<file path="src/rtl/gene_pkg.sv">
// Shared definitions for the gene unpacker: 2-bit base codes, their ASCII
// characters, the code-to-character lookup and the FSM state type.
package gene_pkg;

  localparam logic [1:0] BASE_A = 2'd0;
  localparam logic [1:0] BASE_C = 2'd1;
  localparam logic [1:0] BASE_T = 2'd2;
  localparam logic [1:0] BASE_G = 2'd3;

  localparam logic [7:0] ASCII_A = 8'h41;
  localparam logic [7:0] ASCII_C = 8'h43;
  localparam logic [7:0] ASCII_T = 8'h54;
  localparam logic [7:0] ASCII_G = 8'h47;

  typedef enum logic {
    IDLE  = 1'b0,
    DRAIN = 1'b1
  } state_t;

  function automatic logic [7:0] base2ascii(input logic [1:0] base);
    logic [7:0] ch;
    case (base)
      BASE_A:  ch = ASCII_A;
      BASE_C:  ch = ASCII_C;
      BASE_T:  ch = ASCII_T;
      default: ch = ASCII_G;
    endcase
    return ch;
  endfunction

endpackage

</file>
<file path="src/rtl/gene_lane_decode.sv">
// One output lane: 2-bit base code to ASCII, forced to 0x00 when the lane
// carries no valid base.
module gene_lane_decode
  import gene_pkg::*;
(
  input  logic [1:0] base,
  input  logic       keep,
  output logic [7:0] ascii
);

  assign ascii = keep ? base2ascii(base) : 8'h00;

endmodule

</file>
<file path="src/rtl/gene_unpacker.sv">
// Streaming 2-bit-packed nucleotide to ASCII unpacker. A word is held in a
// shift register and drained OUT_LANES bases per beat; the final beat of a
// word overlaps with accepting the next one so back-to-back words have no
// bubble. Optional per-base counters are enabled by defining
// GENE_UNPACK_BASE_COUNT_EN.
module gene_unpacker
  import gene_pkg::*;
#(
  parameter int IN_W      = 32,
  parameter int OUT_LANES = 1,
  parameter int CNT_W     = $clog2(IN_W/2) + 1
) (
  input  logic                   clk,
  input  logic                   rst_n,
  input  logic                   in_valid,
  output logic                   in_ready,
  input  logic [IN_W-1:0]        in_data,
  input  logic [CNT_W-1:0]       in_count,
  input  logic                   in_last,
  output logic                   out_valid,
  input  logic                   out_ready,
  output logic [8*OUT_LANES-1:0] out_data,
  output logic [OUT_LANES-1:0]   out_keep,
  output logic                   out_last
`ifdef GENE_UNPACK_BASE_COUNT_EN
  ,
  input  logic                   cnt_clr,
  output logic [31:0]            cnt_a,
  output logic [31:0]            cnt_c,
  output logic [31:0]            cnt_g,
  output logic [31:0]            cnt_t
`endif
);

  localparam int               NBASES = IN_W / 2;
  localparam logic [CNT_W-1:0] LANES  = CNT_W'(OUT_LANES);
  localparam logic [CNT_W-1:0] FULL   = CNT_W'(NBASES);

  state_t           state, state_nx;
  logic [IN_W-1:0]  sr;
  logic [CNT_W-1:0] rem;
  logic             last_q;
  logic [CNT_W-1:0] cnt_eff;
  logic             final_beat;
  logic             beat;
  logic             load;
  logic             shift;

  // A count of 0 or beyond the word size means a full word.
  assign cnt_eff    = (in_count == '0 || in_count > FULL) ? FULL : in_count;
  assign final_beat = (rem <= LANES);
  assign out_last   = final_beat & last_q;

  // FSM state register.
  always_ff @(posedge clk or negedge rst_n) begin
    if (!rst_n) state <= IDLE;
    else        state <= state_nx;
  end

  // Next state and handshakes; in_ready opens on the final beat so the next
  // word loads in the same cycle the current one finishes.
  always_comb begin
    state_nx  = state;
    out_valid = (state == DRAIN);
    beat      = out_valid & out_ready;
    in_ready  = (state == IDLE) | (beat & final_beat);
    load      = in_valid & in_ready;
    shift     = beat & ~final_beat;
    if (load)                    state_nx = DRAIN;
    else if (beat & final_beat)  state_nx = IDLE;
  end

  // Word holding register: load, shift down one beat, or clear when drained
  // so keep/data read zero while idle.
  always_ff @(posedge clk or negedge rst_n) begin
    if (!rst_n) begin
      sr     <= '0;
      rem    <= '0;
      last_q <= 1'b0;
    end else if (load) begin
      sr     <= in_data;
      rem    <= cnt_eff;
      last_q <= in_last;
    end else if (shift) begin
      sr     <= sr >> (2 * OUT_LANES);
      rem    <= rem - LANES;
    end else if (beat) begin
      sr     <= '0;
      rem    <= '0;
      last_q <= 1'b0;
    end
  end

  for (genvar j = 0; j < OUT_LANES; j++) begin : g_lane
    assign out_keep[j] = (CNT_W'(j) < rem);
    gene_lane_decode u_dec (
      .base  (sr[2*j+1:2*j]),
      .keep  (out_keep[j]),
      .ascii (out_data[8*j+7:8*j])
    );
  end

`ifdef GENE_UNPACK_BASE_COUNT_EN
  logic [31:0] inc_a, inc_c, inc_g, inc_t;

  // Tally kept lanes of the current beat by base.
  always_comb begin
    inc_a = '0;
    inc_c = '0;
    inc_g = '0;
    inc_t = '0;
    for (int j = 0; j < OUT_LANES; j++) begin
      if (out_keep[j]) begin
        case (sr[2*j +: 2])
          BASE_A:  inc_a = inc_a + 32'd1;
          BASE_C:  inc_c = inc_c + 32'd1;
          BASE_T:  inc_t = inc_t + 32'd1;
          default: inc_g = inc_g + 32'd1;
        endcase
      end
    end
  end

  // Free-running wrapping counters; clear wins over a same-cycle beat.
  always_ff @(posedge clk or negedge rst_n) begin
    if (!rst_n) begin
      cnt_a <= '0;
      cnt_c <= '0;
      cnt_g <= '0;
      cnt_t <= '0;
    end else if (cnt_clr) begin
      cnt_a <= '0;
      cnt_c <= '0;
      cnt_g <= '0;
      cnt_t <= '0;
    end else if (beat) begin
      cnt_a <= cnt_a + inc_a;
      cnt_c <= cnt_c + inc_c;
      cnt_g <= cnt_g + inc_g;
      cnt_t <= cnt_t + inc_t;
    end
  end
`endif

endmodule
</file>
<file path="config.mk">
export PLATFORM = asap7
export DESIGN_NAME = gene_unpacker
export DESIGN_NICKNAME = d
export VERILOG_FILES = /design/src/rtl/gene_pkg.sv /design/src/rtl/gene_lane_decode.sv /design/src/rtl/gene_unpacker.sv
export SDC_FILE = /design/constraint.sdc
export NUM_CORES = 1
export LEC_CHECK = 0
export ABC_AREA = 1
export BUFFER_PORTS_ARGS = -buffer_cell BUFx2_ASAP7_75t_R
export CAP_MARGIN = 20
export CORE_ASPECT_RATIO = 1.1
export CORE_UTILIZATION = 54
export CORNER = BC
export CTS_CLUSTER_SIZE = 12
export DETAILED_ROUTE_END_ITERATION = 8
export GPL_TIMING_DRIVEN = 1
export PLACE_DENSITY_LB_ADDON = 0.12
export SETUP_SLACK_MARGIN = 30.0
export SKIP_LAST_GASP = 1
export SYNTH_ARGS = -nofsm -noshare
export SYNTH_HDL_FRONTEND = slang
export SYNTH_SLANG_ARGS = --single-unit
</file>
<file path="constraint.sdc">
# times in ps, capacitances in fF
create_clock -name clk -period 250 [get_ports clk]
set_input_delay 75 -clock clk [delete_from_list [all_inputs] [get_ports clk]]
set_output_delay 75 -clock clk [all_outputs]
set_load 0.5 [all_outputs]
</file>
# Yosys cells after proc, flatten, opt, wreduce, memory -nomap -nowiden
# Cells that the tools add are included.
[classes]
mux = 14
n_addsub = 1
n_eq_ne = 3
reduce_logical = 7
bitwise = 8
magnitude_cmp = 3
[ops]
columns = ["op", "n"]
rows = [
  ["32-bit two-way mux", 3],
  ["5-bit two-way mux", 4],
  ["5-bit case mux with 3 select lines", 1],
  ["7-bit two-way mux", 1],
  ["1-bit bitwise AND", 5],
  ["5-bit > comparator (second input constant)", 1],
  ["5-bit by 1-bit <= comparator with 1-bit output (second input constant)", 1],
  ["5-bit zero test", 1],
  ["1-bit by 5-bit < comparator with 1-bit output (first input constant)", 1],
  ["1-bit two-way mux", 5],
  ["5-bit by 1-bit subtractor with 5-bit output (second input constant)", 1],
  ["2-bit nonzero test", 2],
  ["3-bit nonzero test", 1],
  ["2-bit by 1-bit == test with 1-bit output (second input constant)", 1],
  ["2-bit == test (second input constant)", 1],
  ["2-bit zero test", 1],
  ["2-bit inequality test (second input constant)", 1],
  ["1-bit NOT", 2],
  ["2-bit AND reduction", 1],
  ["1-bit logical OR", 1],
  ["1-bit OR", 1],
]
[word_totals]
output_inout_bits = 12
inputBits = 42
regBits = 39

# Logic depth before layout (Yosys ltp)
# Gate-level depths: netlist (run 1).
[logic_depth]
ltp_word = 6
mapped_depth = 8

# Hierarchy
# A second synthesis (run 1) with hierarchy kept.
[hier_totals]
cells_unflattened = 252
area_unflattened_um2 = 34.132
[by_module_without_submodules]
columns = ["module", "n_inst", "cells_each", "area_each_um2", "seq_area_each_um2"]
rows = [
  ["gene_unpacker", 1, 240, 33.228, 14.784],
  ["gene_lane_decode", 1, 12, 0.904, 0.000],
]

# Worst setup path before layout (run 1)
# No wires, ideal clock.
[synth_timing]
kind = "reg2out"
startpoint = "register rem[3]"
endpoint = "output port out_data[1]"
path_slack_ps = 42.5
stages_incl_launch_ff = 5
n_path_buf = 1
required_ps = 175.0
arrival_time_ps = 132.5
cell_sequence = "DFFASRHQNx1 > INVx1 > OR4x1 > BUFx2 > AND2x2"
[synth_via]
elab_chain_len = 2
[synth_rtl]
columns = ["element", "line_no", "text"]
rows = [
  ["start, declared", "gene_unpacker.sv:41", "logic [CNT_W-1:0] rem;"],
  ["start signal, assigned", "gene_unpacker.sv:82", "rem <= cnt_eff;"],
  ["start signal, assigned", "gene_unpacker.sv:86", "rem <= rem - LANES;"],
  ["1-bit by 5-bit < comparator with 1-bit output", "gene_unpacker.sv:95", "assign out_keep[j] = (CNT_W'(j) < rem);"],
  ["via out_keep", "gene_unpacker.sv:23", "output logic [OUT_LANES-1:0] out_keep,"],
  ["7-bit two-way mux", "gene_lane_decode.sv:11", "assign ascii = keep ? base2ascii(base) : 8'h00;"],
  ["end, declared", "gene_unpacker.sv:22", "output logic [8*OUT_LANES-1:0] out_data,"],
]
# The timed path passes the listed nets, and every way through them passes these cells.

# Final worst setup path (run 1)
[layout_timing]
startpoint = "register rem[1]"
endpoint = "output port in_ready"
[layout_via]
elab_chain_len = 3
[layout_rtl]
columns = ["element", "line_no", "text"]
rows = [
  ["5-bit by 1-bit <= comparator with 1-bit output", "gene_unpacker.sv:51", "assign final_beat = (rem <= LANES);"],
  ["1-bit bitwise AND", "gene_unpacker.sv:66", "in_ready = (state == IDLE) | (beat & final_beat);"],
  ["1-bit OR", "gene_unpacker.sv:66", ""],
  ["end, declared", "gene_unpacker.sv:16", "output logic in_ready,"],
]
# Every way passes these cells.

==> results of run 1 <==
[kinds of logic after synthesis]
| logic type | Yosys count | share of synthesized area, % |
|---|---|---|
| flops | 39 | 41.5 |
| simple gates | 126 | 32.0 |
| buf+inv | 61 | 10.5 |
| compound gates | 47 | 15.3 |
| xor+xnor | 1 | 0.450 |
| other cells | 2 | 0.246 |
[metrics by stage]
step	TNS (ps)	worst slack, ps	hold slack (ps)	utilization (%)
6_report	0	5.96	44.5	68.5
5_1_grt	-1.39	-1.39	42.3	68.5
4_1_cts	0	6.26	43.6	68.2
3_5_place_dp	0	26.7	50.7	65.7
3_3_place_gp	0	27.6	50.7	65.7
2_1_floorplan	0	42.5	48.4	-
[cells in the mapped netlist, drive strengths merged]
cell type	count	area share, %
NOR2	40	10
AOI211	1	0.49
INV	45	5.6
AO21	3	0.74
XOR2	1	0.45
OAI21	4	1.3
AND4	1	0.29
DFFASRHQN	39	42
AND3	1	0.25
TIELO	1	0.12
BUF	16	4.9
AND2	6	1.5
AOI21	38	12
OA21	1	0.29
OR4	1	0.29
TIEHI	1	0.12
NAND2	77	19
[power groups by stage]
stage / clock (mW) / sequential (mW) / combinational (mW)
3_3_place_gp: 0 / 0.480 / 0.641
3_5_place_dp: 0 / 0.481 / 0.647
6_report: 0.141 / 0.471 / 0.711
2_1_floorplan: 0 / 0.477 / 0.559
4_1_cts: 0.143 / 0.471 / 0.701
5_1_grt: 0.150 / 0.479 / 0.752
[worst paths after layout]
| check | to | slack, ps | from | cells after the start |
|---|---|---|---|---|
| worst min-delay path | sr[13] | 44 | in_data[13] | 3 |
| worst max register to register | sr[25] | 39 | rem[1] | 9 |
| min in group asynchronous | sr[1] | 55 | rst_n | 1 |
| max in group asynchronous | rem[0] | 166 | rst_n | 1 |
| worst min register to register | sr[26] | 48 | sr[28] | 3 |
| worst max-delay path | in_ready | 6 | rem[1] | 6 |
[layout by cell type (no fill, tap or decap), types with 4 or more instances in the layout]
cell / count
TIEHIx1: 39
OAI21x1: 4
INVx1: 41
BUFx2: 51
AND2x2: 6
BUFx3: 20
INVx2: 4
NAND2x2: 4
BUFx6f: 5
AOI21x1: 38
NAND2x1: 73
DFFASRHQNx1: 39
NOR2x1: 37
[sequential cells by signal, indices dropped and copies added (netlist names)]
| name | flops |
|---|---|
| sr | 32 |
| out_valid | 1 |
| rem | 5 |
| last_q | 1 |
[final cells by class]
class | count | share of cell area (%)
Inverter | 45 | 4.61
Tie cell | 42 | 4.18
Timing Repair Buffer | 69 | 12.9
Clock buffer | 8 | 1.69
Tap cell | 62 | 4.11
Multi-Input combinational cell | 174 | 38.8
Sequential cell | 39 | 33.6
[layer usage]
metal / GRT usage (%) / share of wire [%] / vias to the layer above
M6: 0 / 0 / 0
M2: 16.4 / 38 / 1283
M4: 2.27 / 6.1 / 34
M3: 15.8 / 51 / 110
M5: 2.74 / 5.1 / 0
M1: - / - / 975
M7: 0 / 0 / -
[worst reg2reg max path, delay by kind of cell, from the launching register on]
kind / cells / stage delay (ps)
buf+inv: 4 / 79
flops: 1 / 53
simple gates: 3 / 36
compound gates: 2 / 32
[repair_timing]
item                                   CTS  global route
endpoints found under the hold margin    0             0
setup endpoints to repair                8             8
setup buffers                            8             2
resized for setup                        7             3
pin swaps                                8             4
==> impl_results.md, run 1 <==
* Cell Pwr Density at 30100 mW/mm^2
* Area growth, synth to finish at 23.4%
* Core Area at 64.2 um^2
* GP Congestion at 0.523
* CP arrival at 169 ps
* Syn_area_per_cell at 0.129 um^2
* Fillers at 388
* Final ANT Viol Nets at 0
* #FFs+latches synth at 39
* Peak VDD IR at 0.00523 V
* Clock network power share at 10.6%
* Worst-Skew Late Latency at 39 ps
* Fin. max-slew vios at 0
* Die Wd at 9.74 um
* Pwr Total at 1.32 mW
* Ant. Diodes at 0
* Dpl cells at 421
* Layout cell share with drive strength beyond 1 at 25.7%
* Via count at 2402
* Fmax at 4100 MHz
* CP required at 175 ps
* Largest net degree at the start of global routing at 40
* Wire length on M2 at 223 um
* RSZ-0062 raised after global routing: true
* Final std cells w/o fill at 439
* Setup Viol. Count Final at 0
* Grt total ovfl at 0
* M4 WL at 36 um
* WS Path Type: reg -> out
* H-tree levels at 2
* Worst Tran Pin Value at 132 ps
* Max-slew headroom at 58.7%
* Nets at 418
* CP Launch Type: flop
* DP HPWL at 432 um
* Minimum clock period at 244 ps
* CTS tree: built
* Pre-antenna DRT Iters at 2
* Critical Path Max Stage Delay at 53 ps
* Yosys cell types at 23
* Storage element area at 14.8 um^2
* Final Instance Area at 44.0 um^2
* Switch share at 42.6%
* Int Pwr at 759 uW
* Buf+Inv Stages, Crit Path at 2
* Cell count after synthesis at 276
* CTS Buf Count at 5
* Fin. Hold Viols at 0
* Area of placed instances at 42.2 um^2
* Max cap viols at 0
* Post-Syn Area at 35.6 um^2
* Lkg Pwr at 22.1 nW
* Status: complete, no violations
* Die Y at 10.5 um
* Sequential share of the synthesized area at 41.5%
* I/O Pins at 54
* Setup crit end kind: output pin
* Hold WC Path Type: in -> reg
* Combinational power share at 53.8%
* Max Root-Sink Buffers at 2
* Vias per cell at 5.47
* Initial Util at 55.5%
* Global-route wire length before repair at 1030 um
* Sequential Power Share at 35.6%
* M3 Routed Length at 298 um
* Multi-input logic area at 17.1 um^2
* Initial detailed-routing violation count at 20
* CTS root buf: BUFx2
* DR DRC count at 0
* Psw at 564 uW
* Syn. warnings at 1
* GRT Overall Usage at 7.64%
* Clock transition at the registers of the reported paths at 28 ps
* Critical Path Slowest Stage Cell: DFFASRHQNx1
* Drt total wl at 589 um
* IO buf count at 50
* Vias in the first global route at 2384
* Crit-path max FO at 3
* Crit path max-delay family: flip-flops
* Rows at 31
* Critical path, cell by cell: BUFx3 -> NAND2x2 -> NOR2x2 -> NAND2x2 -> NAND2x1 -> BUFx3
* Final worst path period share at 97.6%
* Clock tree sinks at 39
* Avg WL per Cell at 1.34 um
* Clk_skew at 3.79 ps
* Hold buffers post-CTS at 0
* Die footprint at 102 um^2
Power figures use the tool's default switching activity.
==> run 2, diff against run 1 <==
==> constraint.sdc (replaced) <==
# times in ps, capacitances in fF
create_clock -name clk -period 280 [get_ports clk]
set_input_delay 70 -clock clk [delete_from_list [all_inputs] [get_ports clk]]
set_output_delay 70 -clock clk [all_outputs]
set_load 0.5 [all_outputs]
==> impl_results.md, run 2 (synthesis results as in run 1) <==
* Status: complete, no violations (unchanged)
* Ant. Diodes at 0 (unchanged)
* Cell Pwr Density at 25800 mW/mm^2 (was 30100 mW/mm^2)
* Avg WL per Cell at 1.35 um (was 1.34 um)
* Initial Util at 55.5% (unchanged)
* Clk_skew at 3.14 ps (was 3.79 ps)
* Top Registers: sr: 32 flops, rem: 5 flops (unchanged)
* IO buf count at 50 (unchanged)
* Commonest cells after routing, fill and taps aside: NAND2x1, BUFx2, INVx1, DFFASRHQNx1, TIEHIx1 (unchanged)
* Setup crit end kind: output pin (unchanged)
* Pre-antenna DRT Iters at 2 (unchanged)
* Max Root-Sink Buffers at 2 (unchanged)
* DR DRC count at 0 (unchanged)
* Worst-Skew Late Latency at 38 ps (was 39 ps)
* Clock tree sinks at 39 (unchanged)
* Final Instance Area at 42.5 um^2 (was 44.0 um^2)
* Core Area at 64.2 um^2 (unchanged)
* Global-route wire length before repair at 967 um (was 1030 um)
* Clock transition at the registers of the reported paths at 24 ps (was 28 ps)
* Die Y at 10.5 um (unchanged)
* GP Congestion at 0.515 (was 0.523)
* Area of placed instances at 41.5 um^2 (was 42.2 um^2)
* Largest net degree at the start of global routing at 40 (unchanged)
* Max FFs per register at 32 (unchanged)
* Die Wd at 9.74 um (unchanged)
* Via count at 2323 (was 2402)
* WS Path Type: reg -> out (unchanged)
* Minimum clock period at 243 ps
* Area growth, synth to finish at 19.4% (was 23.4%)
* Vias in the first global route at 2283 (was 2384)
* Worst Tran Pin Value at 132 ps (about the same)
* H-tree levels at 2 (unchanged)
* Layout cell share with drive strength beyond 1 at 22.7% (was 25.7%)
* Lkg Pwr at 20.7 nW (was 22.1 nW)
* Max cap viols at 0 (unchanged)
* Most common cell after layout, fill and taps aside: NAND2x1 (unchanged)
* Final ANT Viol Nets at 0 (unchanged)
* Peak VDD IR at 0.00460 V (was 0.00523 V)
* Initial detailed-routing violation count at 34 (was 20)
* RSZ-0062 raised after global routing: true (unchanged)
* GRT Overall Usage at 7.21% (was 7.64%)
* Rows at 31 (unchanged)
* Fin. Hold Viols at 0 (unchanged)
* Top reg by flops: sr (unchanged)
* Die footprint at 102 um^2 (unchanged)
* Setup tns final at 0 ps (unchanged)
* Nets at 408 (was 418)
* CTS tree: built (unchanged)
* Final worst path period share at 86.9%
* Setup Viol. Count Final at 0 (unchanged)
* Crit-path max FO at 3 (unchanged)
* Drt total wl at 576 um (was 589 um)
* DP HPWL at 399 um (was 432 um)
* Vias per cell at 5.44 (was 5.47)
* Fillers at 381 (was 388)
* Reg2Reg Depth at 8 (was 9)
* Max-slew headroom at 58.8% (was 58.7%)
* Grt total ovfl at 0 (unchanged)
* CP required at 210 ps (was 175 ps)
* CTS Buf Count at 5 (unchanged)
* I/O Pins at 54 (unchanged)
* Fmax at 4110 MHz
* Hold WC Path Type: in -> reg (unchanged)
* CTS root buf: BUFx2 (unchanged)
* Fin. max-slew vios at 0 (unchanged)
* CP arrival at 173 ps (was 169 ps)
* CP Launch Type: flop (unchanged)
* WHS Path Cells at 2 (was 3)
-- run 2: power breakdown --
group	switching (mW)	internal, mW
clock	0.0634	0.0288
sequential	0.0760	0.344
combinational	0.349	0.236
total	0.488	0.609
-- run 2: worst max-delay path: stages, from the launching register on --
cell and delay (ps):
DFFASRHQNx1 53, BUFx3 20, NAND2x2 13, NOR2x2 13, NAND2x2 11, NAND2x1 10, BUFx2 15
-- run 2: area by class of cell --
class                           instances  area, um^2  share of cell area (%)
Multi-Input combinational cell        174        17.1                    40.1
Inverter                               45        2.01                    4.73
Sequential cell                        39        14.8                    34.7
Timing Repair Buffer                   59        4.61                    10.8
Clock buffer                            6       0.437                    1.03
Tap cell                               62        1.81                    4.25
Tie cell                               42        1.84                    4.32
-- run 2: path summary, 6_finish.rpt --
| path | from | to | slack, ps |
|---|---|---|---|
| min reg2reg | sr[20] | sr[18] | 50 |
| min in group asynchronous | rst_n | out_valid | 51 |
| max in group asynchronous | rst_n | sr[31] | 200 |
| max | rem[1] | in_ready | 37 |
| min | in_data[30] | sr[30] | 41 |
| max reg2reg | rem[1] | sr[17] | 88 |
-- run 2: metal layers --
metal | vias up | track usage (%) | wire length [um]
M7 | - | 0 | 0
M6 | 0 | 0 | 0
M5 | 0 | 2.78 | 29
M4 | 36 | 2.50 | 36
M3 | 97 | 14.2 | 280
M2 | 1237 | 15.8 | 229
M1 | 953 | - | -
-- run 2: repair_timing --
| item | 4_1_cts | 5_1_grt |
|---|---|---|
| endpoints found under the setup margin | 4 | 4 |
| pin swaps | 0 | 3 |
| hold buffers | 0 | 0 |
| resized for setup | 1 | 1 |
| setup buffers | 2 | 4 |
-- run 2: stage by stage --
step	setup slack, ps	util [%]	hold slack, ps	power [mW]	instances
floorplan	77.5	-	48.4	0.925	316
global placement	66.1	64.7	50.1	0.979	415
detailed placement	64.2	64.7	50.2	0.985	415
CTS	31.1	65.7	40.2	1.08	423
global route	28.8	66.3	37.9	1.14	427
finish	36.7	66.3	40.8	1.10	427
==> run 3, diff against run 2 <==
--- a/config.mk
+++ b/config.mk
@@ -11,6 +11,7 @@
 export CORE_ASPECT_RATIO = 1.1
 export CORE_UTILIZATION = 54
 export CORNER = BC
+export CTS_BUF_LIST = BUFx4_ASAP7_75t_R
 export CTS_CLUSTER_SIZE = 12
 export DETAILED_ROUTE_END_ITERATION = 8
 export GPL_TIMING_DRIVEN = 1
==> impl_results.md, run 3 (synthesis results as in run 1) <==
* Ant. Diodes at 0 (unchanged)
* Vias per cell at 5.46 (was 5.44)
* Hold path startpoint: in_data[30] (unchanged)
* Minimum clock period at 244 ps (was 243 ps)
* M4 WL at 37 um (was 36 um)
* Layout cell share with drive strength beyond 1 at 22.7% (unchanged)
* M3 Routed Length at 283 um (was 280 um)
* Pre-antenna DRT Iters at 2 (unchanged)
* Storage element area at 14.8 um^2 (unchanged)
* GP Congestion at 0.515 (unchanged)
* Reg-to-reg slack, setup at 88 ps (about the same)
* RSZ-0062 raised after global routing: true (unchanged)
* Avg WL per Cell at 1.35 um (about the same)
* WS Path Type: reg -> out (unchanged)
* CTS root buf: BUFx4 (was BUFx2)
* CP arrival at 174 ps (was 173 ps)
* Die footprint at 102 um^2 (unchanged)
* Final worst path period share at 87.3% (was 86.9%)
* Initial Util at 55.5% (unchanged)
* Hold WC Path Type: in -> reg (unchanged)
* Grt total ovfl at 0 (unchanged)
* Core Area at 64.2 um^2 (unchanged)
* I/O Pins at 54 (unchanged)
* Peak VDD IR at 0.00482 V (was 0.00460 V)
* Clk_skew at 2.70 ps (was 3.14 ps)
* Initial detailed-routing violation count at 35 (was 34)
* Max-slew headroom at 57.9% (was 58.8%)
* Nets at 408 (unchanged)
* Reg2Reg Depth at 8 (unchanged)
* Commonest cells after routing, fill and taps aside: NAND2x1, BUFx2, INVx1, DFFASRHQNx1, TIEHIx1 (unchanged)
* Die Y at 10.5 um (unchanged)
* Rows at 31 (unchanged)
* Clock transition at the registers of the reported paths at 16 ps (was 24 ps)
* WHS Path Cells at 2 (unchanged)
* Fin. Hold Viols at 0 (unchanged)
* Pwr Total at 1.12 mW (was 1.10 mW)
* GRT Overall Usage at 7.21% (unchanged)
* Setup crit end kind: output pin (unchanged)
* Worst r2r dst: sr[17] (unchanged)
* Hold endpoint: sr[30] (unchanged)
* Top reg by flops: sr (unchanged)
* Area of placed instances at 41.5 um^2 (unchanged)
* Max Root-Sink Buffers at 2 (unchanged)
* Fin. max-slew vios at 0 (unchanged)
* CP required at 210 ps (about the same)
* Clock tree sinks at 39 (unchanged)
* Drt total wl at 577 um (was 576 um)
* Status: complete, no violations (unchanged)
* Max FFs per register at 32 (unchanged)
* Final ANT Viol Nets at 0 (unchanged)
* CTS tree: built (unchanged)
* Multi-input logic area at 17.1 um^2 (unchanged)
* H-tree levels at 2 (unchanged)
* Largest net degree at the start of global routing at 40 (unchanged)
* Min Hold Slack at 38.9 ps (was 40.8 ps)
* Area growth, synth to finish at 19.9% (was 19.4%)
* Global-route wire length before repair at 968 um (was 967 um)
* Setup Viol. Count Final at 0 (unchanged)
* Top Registers: sr: 32 flops, rem: 5 flops (unchanged)
* CTS Buf Count at 5 (unchanged)
* Crit-path max FO at 3 (unchanged)
* Via count at 2330 (was 2323)
* CP Launch Type: flop (unchanged)
* Setup tns final at 0 ps (unchanged)
* Wire length on M2 at 227 um (was 229 um)
* Final Instance Area at 42.7 um^2 (was 42.5 um^2)
* RR Startpoint: rem[1] (unchanged)
* Fmax at 4090 MHz (was 4110 MHz)
* IO buf count at 50 (unchanged)
* Lkg Pwr at 20.9 nW (was 20.7 nW)
* Cell Pwr Density at 26200 mW/mm^2 (was 25800 mW/mm^2)
* DP HPWL at 399 um (unchanged)
* DR DRC count at 0 (unchanged)
* Max cap viols at 0 (unchanged)
* Most common cell after layout, fill and taps aside: NAND2x1 (unchanged)
* Fillers at 376 (was 381)
* Vias in the first global route at 2287 (was 2283)
* Die Wd at 9.74 um (unchanged)
* Worst-Skew Late Latency at 41 ps (was 38 ps)
* Worst Tran Pin Value at 135 ps (was 132 ps)
## run 3: cell count changes in the layout (fill, tap and decap cells not counted)
| cell | before | now |
|---|---|---|
| BUFx4 | 0 | 6 |
| BUFx2 | 56 | 50 |
## run 3: what timing repair did
item	4_1_cts	5_1_grt
gates resized for setup	1	1
hold buffers	0	0
pin swaps	0	3
setup buffers	2	4
cloned	0	0
setup endpoints to repair	4	4
hold endpoints to repair	0	0
## run 3: area by class of cell
cell class              count  area share (%)
clock buffers               6            1.43
inverters                  45            4.71
well taps                  62            4.23
tie cells                  42            4.30
flip-flops and latches     39            34.6
multi-input cells         174            39.9
repair buffers             59            10.8
## run 3: worst max path at each step
stage,endpoint,cells past startpoint,slack [ps],from
3_5_place_dp,out_data[2],4,64,rem[3]
2_1_floorplan,out_data[1],4,78,rem[3]
6_report,in_ready,6,36,rem[1]
4_1_cts,out_data[2],4,30,rem[2]
3_3_place_gp,out_data[2],4,66,rem[3]
5_1_grt,in_ready,6,29,rem[1]
## run 3: worst max-delay path, stage by stage (launching register included)
cell         delay [ps]
DFFASRHQNx1          51
BUFx3                20
NAND2x2              13
NOR2x2               12
NAND2x2              11
NAND2x1              10
BUFx2                15
## run 3: power breakdown
part	switching, mW	internal (mW)
registers	0.0760	0.346
clock network	0.0632	0.0514
logic	0.349	0.236
total	0.488	0.633
## run 3: per-layer routing
| layer | GRT usage, % | vias to the layer above | share of wire, % |
|---|---|---|---|
| M1 | - | 953 | - |
| M2 | 15.7 | 1244 | 39 |
| M3 | 14.3 | 97 | 49 |
| M4 | 2.50 | 36 | 6.4 |
| M5 | 2.78 | 0 | 4.9 |
| M6 | 0 | 0 | 0 |
| M7 | 0 | - | 0 |
## run 3: per-stage QoR
step           worst slack, ps  utilization [%]  std cells
6_report                  35.6             66.6        427
3_3_place_gp              66.1             64.7        415
3_5_place_dp              64.2             64.7        415
4_1_cts                   30.1             65.9        423
5_1_grt                   28.7             66.6        427
2_1_floorplan             77.5                -        316
